`config.mk`:
```
export PLATFORM = ihp-sg13g2
export DESIGN_NAME = wave_generator
export DESIGN_NICKNAME = d
export VERILOG_FILES = /design/src/rtl/wave_gen_pkg.sv /design/src/rtl/wave_generator_sine_lut.sv /design/src/rtl/wave_generator.sv
export SDC_FILE = /design/constraint.sdc
export NUM_CORES = 1
export LEC_CHECK = 0
export CORE_MARGIN = 18
export CORE_UTILIZATION = 55
export CTS_BUF_LIST = sg13g2_buf_8
export DETAILED_ROUTE_END_ITERATION = 10
export DONT_BUFFER_PORTS = 1
export PLACE_DENSITY = 0.69
export SLEW_MARGIN = 15
export SYNTH_ARGS = -nofsm -noshare
export SYNTH_HDL_FRONTEND = slang
export SYNTH_SLANG_ARGS = --single-unit
```
`constraint.sdc`:
```
create_clock -name clk -period 3.2 [get_ports clk]
set_input_delay 0.16 -clock clk [delete_from_list [all_inputs] [get_ports clk]]
set_output_delay 0.16 -clock clk [all_outputs]
set_load 0.01 [all_outputs]
```
`src/rtl/wave_gen_pkg.sv`:
```
// Shared definitions for the wave generator: shape select codes, FSM state
// encoding, midscale level, default accumulator width and shape helpers.
package wave_gen_pkg;

  localparam int         ACC_W_DEF = 16;
  localparam logic [7:0] MIDSCALE  = 8'd128;

  typedef enum logic [1:0] {
    SAW = 2'd0,
    TRI = 2'd1,
    SQR = 2'd2,
    SIN = 2'd3
  } wave_sel_e;

  typedef enum logic [1:0] {
    ST_IDLE     = 2'd0,
    ST_RUN      = 2'd1,
    ST_STOPPING = 2'd2
  } state_e;

  // Triangle: rising 0..254 over the first half, falling 254..0 over the second.
  function automatic logic [7:0] tri_shape(input logic [7:0] p);
    return p[7] ? {~p[6:0], 1'b0} : {p[6:0], 1'b0};
  endfunction

  // Square: high for the first half period, low for the second.
  function automatic logic [7:0] sqr_shape(input logic [7:0] p);
    return p[7] ? 8'd0 : 8'd255;
  endfunction

endpackage

```
`src/rtl/wave_generator_sine_lut.sv`:
```
// Quarter-wave sine magnitude table: o_mag = round(127*sin(2*pi*i_idx/256)).
// Only compiled when WAVE_SINE_LUT_EN is defined.
`ifdef WAVE_SINE_LUT_EN
module sine_quarter_lut (
  input  logic [5:0] i_idx,
  output logic [6:0] o_mag
);

  // Combinational table lookup over the first quarter period.
  always_comb begin
    o_mag = 7'd0;
    case (i_idx)
      6'd0:  o_mag = 7'd0;   6'd1:  o_mag = 7'd3;   6'd2:  o_mag = 7'd6;   6'd3:  o_mag = 7'd9;
      6'd4:  o_mag = 7'd12;  6'd5:  o_mag = 7'd16;  6'd6:  o_mag = 7'd19;  6'd7:  o_mag = 7'd22;
      6'd8:  o_mag = 7'd25;  6'd9:  o_mag = 7'd28;  6'd10: o_mag = 7'd31;  6'd11: o_mag = 7'd34;
      6'd12: o_mag = 7'd37;  6'd13: o_mag = 7'd40;  6'd14: o_mag = 7'd43;  6'd15: o_mag = 7'd46;
      6'd16: o_mag = 7'd49;  6'd17: o_mag = 7'd51;  6'd18: o_mag = 7'd54;  6'd19: o_mag = 7'd57;
      6'd20: o_mag = 7'd60;  6'd21: o_mag = 7'd63;  6'd22: o_mag = 7'd65;  6'd23: o_mag = 7'd68;
      6'd24: o_mag = 7'd71;  6'd25: o_mag = 7'd73;  6'd26: o_mag = 7'd76;  6'd27: o_mag = 7'd78;
      6'd28: o_mag = 7'd81;  6'd29: o_mag = 7'd83;  6'd30: o_mag = 7'd85;  6'd31: o_mag = 7'd88;
      6'd32: o_mag = 7'd90;  6'd33: o_mag = 7'd92;  6'd34: o_mag = 7'd94;  6'd35: o_mag = 7'd96;
      6'd36: o_mag = 7'd98;  6'd37: o_mag = 7'd100; 6'd38: o_mag = 7'd102; 6'd39: o_mag = 7'd104;
      6'd40: o_mag = 7'd106; 6'd41: o_mag = 7'd107; 6'd42: o_mag = 7'd109; 6'd43: o_mag = 7'd111;
      6'd44: o_mag = 7'd112; 6'd45: o_mag = 7'd113; 6'd46: o_mag = 7'd115; 6'd47: o_mag = 7'd116;
      6'd48: o_mag = 7'd117; 6'd49: o_mag = 7'd118; 6'd50: o_mag = 7'd120; 6'd51: o_mag = 7'd121;
      6'd52: o_mag = 7'd122; 6'd53: o_mag = 7'd122; 6'd54: o_mag = 7'd123; 6'd55: o_mag = 7'd124;
      6'd56: o_mag = 7'd125; 6'd57: o_mag = 7'd125; 6'd58: o_mag = 7'd126; 6'd59: o_mag = 7'd126;
      6'd60: o_mag = 7'd126; 6'd61: o_mag = 7'd127; 6'd62: o_mag = 7'd127; 6'd63: o_mag = 7'd127;
      default: o_mag = 7'd0;
    endcase
  end

endmodule
`endif

```
`src/rtl/wave_generator.sv`:
```
// Phase-accumulator waveform generator (saw / triangle / square / sine).
// Frequency and shape are only re-latched on a phase wrap so switching is
// glitch-free. Define WAVE_SINE_LUT_EN to build the sine table; without it,
// shape select 3 falls back to the triangle.
module wave_generator
  import wave_gen_pkg::*;
#(
  parameter int ACC_W = ACC_W_DEF
) (
  input  logic             clk,
  input  logic             rst_,
  input  logic             en,
  input  logic [1:0]       wave_sel,
  input  logic [ACC_W-1:0] freq_word,
  output logic [7:0]       wave,
  output logic             sync,
  output logic             busy
);

  state_e           r_state;
  logic [ACC_W-1:0] r_acc;
  logic [ACC_W-1:0] r_inc;
  wave_sel_e        r_sel;

  logic [ACC_W:0]   w_sum;
  logic             w_wrap;
  logic [7:0]       w_p;
  logic [7:0]       w_tri;
  logic [7:0]       w_shape;

  assign w_sum  = {1'b0, r_acc} + {1'b0, r_inc};
  assign w_wrap = w_sum[ACC_W];
  assign w_p    = r_acc[ACC_W-1:ACC_W-8];
  assign w_tri  = tri_shape(w_p);
  assign busy   = (r_state != ST_IDLE);

`ifdef WAVE_SINE_LUT_EN
  logic [5:0] w_lidx;
  logic [6:0] w_mag;
  logic [6:0] w_mag_adj;
  logic [7:0] w_sin;

  // Fold the phase into the first quarter: odd quarters mirror (64-k, with the
  // k=0 peak handled explicitly), the second half inverts around midscale.
  always_comb begin
    w_lidx    = w_p[6] ? (6'd0 - w_p[5:0]) : w_p[5:0];
    w_mag_adj = (w_p[6] && (w_p[5:0] == 6'd0)) ? 7'd127 : w_mag;
    w_sin     = w_p[7] ? (MIDSCALE - {1'b0, w_mag_adj}) : (MIDSCALE + {1'b0, w_mag_adj});
  end

  sine_quarter_lut u_sine_lut (
    .i_idx (w_lidx),
    .o_mag (w_mag)
  );
`endif

  // Select the sample shape from the pre-update phase.
  always_comb begin
    w_shape = w_p;
    case (r_sel)
      SAW:     w_shape = w_p;
      TRI:     w_shape = w_tri;
      SQR:     w_shape = sqr_shape(w_p);
`ifdef WAVE_SINE_LUT_EN
      SIN:     w_shape = w_sin;
`else
      SIN:     w_shape = w_tri;
`endif
      default: w_shape = w_p;
    endcase
  end

  // Control FSM with accumulator and registered wave/sync outputs.
  always_ff @(posedge clk or negedge rst_) begin
    if (!rst_) begin
      r_state <= ST_IDLE;
      r_acc   <= '0;
      r_inc   <= '0;
      r_sel   <= SAW;
      wave    <= MIDSCALE;
      sync    <= 1'b0;
    end else begin
      case (r_state)
        ST_IDLE: begin
          wave <= MIDSCALE;
          sync <= 1'b0;
          if (en) begin
            r_state <= ST_RUN;
            r_acc   <= '0;
            r_inc   <= freq_word;
            r_sel   <= wave_sel_e'(wave_sel);
          end
        end
        ST_RUN, ST_STOPPING: begin
          r_acc <= w_sum[ACC_W-1:0];
          wave  <= w_shape;
          sync  <= w_wrap;
          if (w_wrap) begin
            r_inc <= freq_word;
            r_sel <= wave_sel_e'(wave_sel);
          end
          if (r_state == ST_RUN) begin
            if (!en) r_state <= ST_STOPPING;
          end else if (en) begin
            // Resume without clearing the phase.
            r_state <= ST_RUN;
          end else if (w_wrap || (r_inc == '0)) begin
            // Finish the period (or bail out if the phase can never wrap).
            r_state <= ST_IDLE;
            wave    <= MIDSCALE;
          end
        end
        default: r_state <= ST_IDLE;
      endcase
    end
  end

endmodule

```
==> flow_summary_export.csv, run 1 <==
group,metric,value,unit
synth,synth_area,0.00656,mm^2
global_route,first_global_vias,3466,
place,io_buffers,0,
timing,fin_worst_skew,0.00434,ns
drt,final_antenna_net_count,0,
critical_path,r2r_end,"r_inc[9]$_DFFE_PN0P_",
global_route,track_usage,8.40,%
place,hpwlAfterDp,9670,um
critical_path,arrival,2.25,ns
timing,drv_fanout,0,
die,fp.dieW,145,um
synth,synth_cell_types,35,
cells_and_area,layout_common_cells,"a21o_1 (50), a21oi_1 (47), buf_1 (46)",
clock_network,cts_sinks,45,
synth,synthTopCellsByArea,"dfrbpq_1 (34%), a21o_1 (9.7%), a21oi_1 (6.5%)",
timing,setup_tns,0,ns
cells_and_area,syn2layout_area_growth,1.94,%
global_route,grt_max_degree,46,
drt,wl_metal3,5670,um
die,rows,28,
synth,synth_top_cell_area_share,33.6,%
hold_path,hold_path_class,"input pin to asynchronous set/reset pin",
timing,slew_headroom,85.1,%
clock_network,cts_buffers,9,
clock_network,clkTransAtPathRegs,0.03,ns
timing,finalWorstSetupSlack,1.01,ns
power,p_leak,0.328,uW
timing,min_period,2.19,ns
timing,slew_viol_final,0,
critical_path,startpoint,"r_inc[8]$_DFFE_PN0P_",
critical_path,reg2reg_depth,12,
drt,vias_per_cell,6.97,
die,die-height,145,um
drt,first_pass_iters,4,
cells_and_area,diodes,0,
die,design.die.area,0.0211,mm^2
timing,finalSetupViolCount,0,
critical_path,r2r_setup_slack,1.01,ns
synth,yosysSeqAreaShare,33.6,%
power,cellPowerDensity,500,mW/mm^2
drt,wl_per_cell,25.6,um
cells_and_area,final.fill_count,643,
timing,rsz0062_at_grt,"no",
die,core_area,0.0115,mm^2
timing,finalHoldViolCount,0,
clock_network,cts.repair.resized,0,
place,pre_cts_slack,1.07,ns
clock_network,cts_root_buf,"buf_8",
clock_network,h-tree-depth,3,
clock_network,cts_hold_buf,0,
drt,wirelength,12900,um
cells_and_area,layout-drive-gt1-share,3.38,%
synth,synth_nets,512,
die,ioPinCount,31,
synth,synth_area_leader_cell,"dfrbpq_1",
critical_path,start_kind,"register",
drt,drt-initial-drc-count,233,
cells_and_area,final_common_cell,"a21o_1",
global_route,grt_overflow,0,
clock_network,cts_max_path_buffers,2,
synth,ys_ff_latch,45,
status,outcome,"completed",
critical_path,r2r_start,"r_inc[8]$_DFFE_PN0P_",
cells_and_area,final_nets,523,
critical_path,required,3.25,ns
drt,wl_metal4,570,um
clock_network,clk_latency,0.17,ns
timing,tightest_slew,0.373,ns
drt,metal2_length,6610,um
critical_path,worstPathMaxFanout,8,
die,initial_utilization,57.1,%
clock_network,cts_setup_buffers,0,
drt,route.vias.total,3504,
drt,route.detailed.drc,0,
timing,finalCritPeriodShare,68.5,%
clock_network,cts_tree,"built",
power,ir_drop,4.22,mV
global_route,antenna_found_initial,0,
die,tap_cells,0,
critical_path,crit_path_end_kind,"register",
global_route,grt_pass1_wl,21100,um
job,maxCapViolations,0,
place,gp_congestion,0.479,
synth,yosysWarnings,1,
timing,fmax,0.456,GHz
synth,postSynthAreaPerCell,13.4,um^2
critical_path,path_class,"register to register",
synth,syn_inst,491,
[worst max-delay path: stages, from the launching register on]
cell and delay [ns]:
dfrbpq_1 0.19, buf_1 0.16, buf_1 0.15, nand2_1 0.11
a21oi_1 0.15, nand3_1 0.21, a21oi_2 0.17, nand3_1 0.27
nand4_1 0.13, nand2_2 0.08, buf_1 0.13, buf_1 0.16
a21o_1 0.15
[cell type report]
| class | count | area, um^2 | share of cell area, % |
|---|---|---|---|
| repair buffers | 46 | 334 | 5.00 |
| inverters | 15 | 81.6 | 1.22 |
| clock buffers | 9 | 212 | 3.18 |
| flip-flops and latches | 45 | 2200 | 33.0 |
| multi-input cells | 385 | 3830 | 57.4 |
| clock inverters | 3 | 16.3 | 0.244 |
[cells in the mapped netlist]
| master | number |
|---|---|
| nand3b_1 | 5 |
| and4_1 | 3 |
| nor4_2 | 1 |
| dfrbpq_1 | 45 |
| nor2_2 | 1 |
| or2_1 | 11 |
| inv_1 | 15 |
| and2_1 | 13 |
| a221oi_1 | 4 |
| nand4_1 | 7 |
| buf_4 | 1 |
| xor2_1 | 6 |
| or3_1 | 3 |
| a22oi_1 | 19 |
| buf_2 | 7 |
| buf_8 | 5 |
| nor3_1 | 13 |
| or4_1 | 1 |
| nand3_1 | 45 |
| nor4_1 | 10 |
| nand2_1 | 36 |
| nor2_1 | 36 |
| nor2b_1 | 11 |
| nand2_2 | 3 |
| a21oi_2 | 1 |
| and2_2 | 1 |
| nand2b_1 | 2 |
| xnor2_1 | 9 |
| o21ai_1 | 38 |
| and3_1 | 6 |
| buf_1 | 33 |
| a21o_1 | 50 |
| mux2_1 | 2 |
| and3_2 | 1 |
| a21oi_1 | 47 |
[cell families (layout without fill, tap and decap cells)]
group	after synthesis	count (layout)	synth area share [%]
AO/OA/AOI/OAI	159	159	25.7
XOR/XNOR	15	15	3.32
buffers and inverters	61	73	7.89
flip-flops	45	45	33.6
multiplexers	2	2	0.554
AND/OR/NAND/NOR	209	209	28.9
[sequential cells by signal, indices dropped and copies added, names as in the netlist]
register  cells
r_acc        16
wave          8
r_state       2
r_sel         2
sync          1
r_inc        16
[how the worst max path moves through the flow]
stage                                        to  slack, ns
final                      r_inc[9]$_DFFE_PN0P_       1.01
after global routing       r_inc[9]$_DFFE_PN0P_       0.76
after CTS                  r_inc[9]$_DFFE_PN0P_       1.05
after detailed placement   r_inc[9]$_DFFE_PN0P_       1.07
after global placement     r_inc[9]$_DFFE_PN0P_       1.15
after floorplan           r_inc[10]$_DFFE_PN0P_       1.52
[through the flow]
step	area (um^2)	hold WS, ns	cells	utilization [%]	power (uW)
2_1_floorplan	6560	0.257	491	-	2680
3_3_place_gp	6450	0.272	491	56.2	2900
3_5_place_dp	6450	0.274	491	56.2	2950
4_1_cts	6680	0.0867	503	58.2	3330
5_1_grt	6680	0.0762	503	58.2	3600
6_report	6680	0.0884	503	58.2	3340
[metal layers]
metal | share of wire [%] | GRT usage [%] | vias up
Metal1 | - | - | 1796
Metal4 | 4.4 | 0.153 | 3
Metal5 | 0.28 | 0 | -
Metal3 | 44 | 12.9 | 101
Metal2 | 51 | 21.7 | 1604
[where the power goes]
part / total (uW) / internal [uW] / switching, uW
Combinational: 1630 / 672 / 959
Sequential: 1340 / 1150 / 197
Clock: 364 / 210 / 154
Total: 3340 / 2030 / 1310
No activity file was read; power rests on OpenSTA's default activity.
==> inputs of run 2 (changes only) <==
ABC_AREA = 1   (was not set)
PLACE_DENSITY = 0.7   (was 0.69)
clock period = 2.15 ns   (was 3.2 ns; I/O delays follow)
==> run 2 against run 1 <==
Against the previous run: global-route usage is 1.5 points lower; utilization is 2.4 points higher; register-to-register slack worse by 0.87 ns; clock skew is 0.0025 ns lower; setup slack got worse by 0.87 ns; critical path depth grew 12; clock-buffer cell count stayed put; fmax up 8.9%; via count shrank 36%; area after synthesis is 25% lower; worst hold slack worse by 0.061 ns; flip-flop and latch count unchanged; largest cell class unchanged.
==> flow_summary_export.csv, run 2 <==
group,metric,value,unit
synth,synth_flop_cell,"dfrbpq_1",
place,place_area,0.00488,mm^2
cells_and_area,largestRegisters,"r_acc x16, r_inc x16, wave x8",
synth,yosysMostFrequentCell,"nand2_1",
synth,synth-compound-area-share,11.8,%
critical_path,worstPathMaxFanout,8,
critical_path,crit_buf_inv,2,
cells_and_area,post-route-util,60.6,%
timing,finalWorstSetupSlack,0.138,ns
critical_path,worstPathCellList,"nand2_2 > o21ai_1 > nand2_2 > nand2_2 > nand2_2 > nand2_2 > nand2_2 > nand2_2 > nand3_1 > nand2_1 > nand3_1 > nand2_2 > nand2_2 > nand2_2 > nand2_2 > nand2_2 > nand2_2 > nand2_2 > nand3_1 > nand2_2 > buf_8 > buf_2 > nand2_2 > o21ai_1",
clock_network,cts_buffers,9,
global_route,grt_overflow,0,
global_route,track_usage,6.87,%
timing,finalHoldViolCount,0,
synth,postSynthAreaPerCell,13.6,um^2
timing,finalSetupViolCount,0,
drt,route.detailed.drc,0,
cells_and_area,fin_cells,386,
drt,wl_per_cell,21.4,um
critical_path,crit_top_cell,"nand2_2",
global_route,first_global_vias,2182,
timing,finalCritPeriodShare,93.6,%
critical_path,arrival,2.05,ns
die,die-height,130,um
cells_and_area,final_common_cell,"nand2_1",
place,pre_cts_slack,0.0214,ns
die,initial_utilization,57.4,%
job,maxCapViolations,0,
clock_network,clkTransAtPathRegs,0.03,ns
place,hpwlAfterDp,6270,um
timing,slew_headroom,84.9,%
timing,fin_worst_skew,0.00184,ns
cells_and_area,final_area,0.00517,mm^2
critical_path,start_kind,"register",
clock_network,h-tree-depth,3,
cells_and_area,layout-drive-gt1-share,11.7,%
clock_network,cts_max_path_buffers,2,
drt,final_antenna_net_count,0,
place,gp_congestion,0.481,
die,design.die.area,0.0170,mm^2
global_route,grt_max_degree,46,
timing,fmax,0.497,GHz
clock_network,cts_root_buf,"buf_8",
drt,route.vias.total,2259,
cells_and_area,diodes,0,
die,rows,24,
drt,drt-initial-drc-count,92,
die,tap_cells,0,
synth,synth_nets,381,
critical_path,crit_path_end_kind,"register",
drt,vias_per_cell,5.85,
timing,tightest_slew,0.378,ns
cells_and_area,final_nets,406,
critical_path,path_delay_family,"simple AND/OR/NAND/NOR gates",
global_route,antenna_found_initial,0,
die,ioPinCount,31,
timing,slew_viol_final,0,
critical_path,path_class,"register to register",
synth,muxShareOfSynthArea,0,%
synth,synth_top_cells_by_count,"nand2_1 (86), inv_1 (54), dfrbpq_1 (45)",
timing,min_period,2.01,ns
synth,synth_xor_area_share,3.26,%
synth,synth_area,0.00490,mm^2
cells_and_area,syn2layout_area_growth,5.48,%
timing,drv_fanout,0,
die,core_area,0.00853,mm^2
synth,synth_comb_area_leader,"simple AND/OR/NAND/NOR gates",
clock_network,cts_hold_buf,0,
synth,synth_cell_types,22,
synth,syn_inst,360,
synth,synth_area_leader_cell,"dfrbpq_1",
place,io_buffers,0,
cells_and_area,final.fill_count,474,
cells_and_area,layout_common_cells,"nand2_1 (86), inv_1 (57), o21ai_1 (43), dfrbpq_1 (43), nand3_1 (29)",
critical_path,cp_slowest_cell,"dfrbpq_1",
synth,yosysSeqAreaShare,45.0,%
die,fp.dieW,130,um
synth,ys_ff_latch,45,
synth,yosysWarnings,1,
critical_path,crit_path_max_incr_delay,0.20,ns
drt,first_pass_iters,4,
hold_path,hold_path_class,"input pin to register",
global_route,grt_pass1_wl,13200,um
drt,wirelength,8260,um
clock_network,cts_tree,"built",
place,dp.cells,367,
synth,synth_top_cell_area_share,45.0,%
synth,synthTopCellsByArea,"dfrbpq_1 (45%), nand2_1 (13%), o21ai_1 (8.0%)",
status,outcome,"completed",
synth,yosys.area_share.simple,30.6,%
clock_network,cts_sinks,45,
critical_path,required,2.19,ns
clock_network,clk_latency,0.17,ns
[run 2: changes by cell type in the layout (fill, tap and decap cells not counted), moves of 19 or more]
cell	change
a21o_1	-48
a21oi_1	-29
a22oi_1	-19
buf_1	-30
inv_1	+39
nand2_1	+50
nand2_2	+25
[run 2: layout make-up]
cell class                 count  area [um^2]  area share [%]
sequential                    45         2210            42.7
clock inverter                 3         16.3           0.316
clock buffer                   9          212            4.11
multi-input combinational    253         2240            43.3
timing repair buffer          21          196            3.79
inverter                      55          301            5.82
[run 2: path summary, 6_finish.rpt]
check / from / end / slack [ns] / depth (start not counted)
min in group asynchronous: rst_ / r_inc[10]$_DFFE_PN0P_ / 0.04 / 0
worst max-delay path: r_acc[0]$_DFFE_PN0P_ / r_inc[13]$_DFFE_PN0P_ / 0.14 / 24
worst max register to register: r_acc[0]$_DFFE_PN0P_ / r_inc[13]$_DFFE_PN0P_ / 0.14 / 24
worst min-delay path: freq_word[7] / r_inc[7]$_DFFE_PN0P_ / 0.03 / 2
max in group asynchronous: rst_ / r_inc[5]$_DFFE_PN0P_ / 2.09 / 0
worst min register to register: wave[7]$_DFFE_PN1P_ / wave[7]$_DFFE_PN1P_ / 0.30 / 2
[run 2: what timing repair did]
item | 4_1_cts | 5_1_grt
setup buffers | 0 | 7
endpoints found under the setup margin | 0 | 16
gates resized for setup | 0 | 6
[run 2: worst register-to-register path: cells and delay by family (launching register included)]
| family | cells | stage delay, ns |
|---|---|---|
| DFF | 1 | 0.20 |
| buffers and inverters | 2 | 0.19 |
| AOI/OAI and AO/OA | 2 | 0.21 |
| and+or+nand+nor | 20 | 1.27 |
[run 2: cell families (layout without fill, tap and decap cells)]
logic type             after synthesis  count (layout)
AND/OR/NAND/NOR                    179             179
XOR/XNOR                            11              11
flip-flops                          45              45
AO/OA/AOI/OAI                       63              63
buffers and inverters               62              88
[run 2: routing by layer]
metal   up-vias  wire [um]  track usage (%)
Metal4        0        330                0
Metal5        -          0                0
Metal2      985       4250             17.5
Metal3       42       3690             10.9
Metal1     1232          -                -
[run 2: metrics by stage]
step                TNS (ns)  hold slack, ns
floorplan                  0           0.200
global placement           0           0.202
detailed placement         0           0.205
CTS                        0          0.0145
global route         -0.0612         0.00678
finish                     0          0.0273
Power of run 2 is not shown: default switching activity piles up to over one toggle a cycle in this logic, so the estimate is an artifact.
==> inputs of run 3 (changes only) <==
ABC_AREA = not set   (was 1)
CTS_BUF_LIST = sg13g2_buf_4 sg13g2_buf_8   (was sg13g2_buf_8)
PLACE_DENSITY = 0.69   (was 0.7)
==> run 3 against run 2 <==
Against the previous run: via count increased by 58%; utilization fell by 1.7 points; flip-flop and latch count did not move; final cell count increased by 34%; wire length increased by 62%; non-clock buffer count up 41; die area rose by 24%; clock-buffer cell count is the same; critical path type unchanged; global-route usage grew 1.8 points; register-to-register slack improved by 0.09 ns; sequential share of layout area fell by 10 points; critical path depth down 14.
==> flow_summary_export.csv, run 3 (synthesized netlist as in run 1, its figures left out) <==
group,metric,value,unit
global_route,grt_pass1_wl,21400,um
clock_network,cts_root_buf,"buf_4",
timing,slew_viol_final,0,
status,outcome,"completed",
drt,wirelength,13400,um
cells_and_area,layout_common_cells,"buf_1 (57), a21o_1 (50), a21oi_1 (47)",
clock_network,cts_hold_buf,4,
cells_and_area,layout-drive-gt1-share,3.28,%
timing,drv_fanout,0,
cells_and_area,final_nets,539,
clock_network,clk_latency,0.24,ns
timing,slew_headroom,81.2,%
global_route,grt_overflow,0,
drt,route.vias.total,3579,
cells_and_area,largestRegisters,"r_acc x16, r_inc x16, wave x8",
global_route,antenna_found_initial,0,
power,ir_drop,9.59,mV
place,place_area,0.00648,mm^2
critical_path,crit_buf_inv,1,
clock_network,cts.repair.resized,0,
global_route,first_global_vias,3466,
timing,fin_worst_skew,0.00690,ns
critical_path,start_kind,"register",
die,ioPinCount,31,
place,pre_cts_slack,0.269,ns
drt,wl_per_cell,25.7,um
die,fp.dieW,145,um
timing,setup_tns,0,ns
power,cellPowerDensity,712,mW/mm^2
place,gp_congestion,0.478,
power,p_leak,0.321,uW
timing,fmax,0.521,GHz
cells_and_area,post-route-util,58.9,%
die,design.die.area,0.0211,mm^2
critical_path,path_delay_family,"simple AND/OR/NAND/NOR gates",
clock_network,h-tree-depth,3,
critical_path,cp_slowest_cell,"dfrbpq_1",
critical_path,worstPathMaxFanout,8,
critical_path,crit_path_max_incr_delay,0.27,ns
timing,tightest_slew,0.472,ns
drt,final_antenna_net_count,0,
critical_path,crit_path_end_kind,"register",
die,rows,28,
drt,first_pass_iters,4,
cells_and_area,final.fill_count,655,
drt,route.detailed.drc,0,
critical_path,required,2.27,ns
place,io_buffers,0,
global_route,grt_max_degree,27,
cells_and_area,multi_input_area,0.00383,mm^2
clock_network,clkTransAtPathRegs,0.05,ns
global_route,track_usage,8.62,%
die,initial_utilization,57.1,%
clock_network,cts_max_path_buffers,2,
clock_network,cts_sinks,45,
timing,rsz0062_at_grt,"no",
clock_network,cts_setup_buffers,0,
die,die-height,145,um
timing,finalCritPeriodShare,89.3,%
critical_path,arrival,2.05,ns
die,tap_cells,0,
clock_network,cts_tree,"built",
timing,finalSetupViolCount,0,
cells_and_area,seq_area,0.00220,mm^2
clock_network,cts_buffers,9,
critical_path,path_class,"register to register",
job,maxCapViolations,0,
drt,vias_per_cell,6.90,
timing,min_period,1.92,ns
critical_path,worstPathCellList,"nor2_1 > nor4_2 > and4_1 > nand4_1 > or3_1 > a21o_1 > nand4_1 > nand2_2 > buf_1 > a21o_1",
cells_and_area,diodes,0,
timing,finalHoldViolCount,0,
place,hpwlAfterDp,9820,um
hold_path,hold_path_class,"input pin to register",
die,core_area,0.0115,mm^2
drt,drt-initial-drc-count,313,
cells_and_area,final_area,0.00676,mm^2
cells_and_area,final_common_cell,"buf_1",
cells_and_area,syn2layout_area_growth,3.16,%
timing,finalWorstSetupSlack,0.229,ns
-- run 3: cell count changes in the layout (fill, tap and decap cells not counted), moves of 16 or more --
cell     change
nand2_1     -50
a22oi_1     +19
a21o_1      +48
buf_1       +41
a21oi_1     +29
nor2_1      +16
nand3_1     +16
nand2_2     -25
inv_1       -39
-- run 3: where the power goes --
group	total, uW	switching, uW	internal (uW)
clock network	365	206	158
logic	2430	1420	1010
registers	2020	321	1700
total	4820	1940	2870
-- run 3: per-layer routing --
layer / track usage (%) / vias up / share of wire [%] / wire, um
Metal5: 0 / - / 0 / 0
Metal4: 0.0218 / 0 / 4.3 / 573
Metal3: 13.2 / 114 / 45 / 5980
Metal2: 22.5 / 1642 / 51 / 6800
Metal1: - / 1823 / - / -
-- run 3: metrics by stage --
step | hold WS [ns] | cells | power [uW]
after floorplan | 0.205 | 491 | 3980
after global placement | 0.221 | 495 | 4330
after detailed placement | 0.222 | 495 | 4400
after CTS | 0.00434 | 511 | 4790
after global routing | 0.0125 | 519 | 5210
final | 0.0196 | 519 | 4820
-- run 3: path summary, 6_finish.rpt --
kind                                        from                    end  slack, ns  cells after the start
setup / recovery           r_inc[12]$_DFFE_PN0P_   r_inc[6]$_DFFE_PN0P_       0.23                     10
hold / removal                       wave_sel[1]   r_sel[1]$_DFFE_PN0P_       0.02                      2
setup reg to reg           r_inc[12]$_DFFE_PN0P_   r_inc[6]$_DFFE_PN0P_       0.23                     10
hold reg to reg             r_acc[0]$_DFFE_PN0P_   r_acc[0]$_DFFE_PN0P_       0.30                      1
max in group asynchronous                   rst_  r_inc[12]$_DFFE_PN0P_       1.20                      3
min in group asynchronous                   rst_  r_inc[14]$_DFFE_PN0P_       0.62                      2
-- run 3: cell type report --
class,count,area share [%]
inverter,15,1.21
clock buffer,9,1.93
timing repair buffer,62,7.32
sequential,45,32.6
multi-input combinational,385,56.7
clock inverter,3,0.241
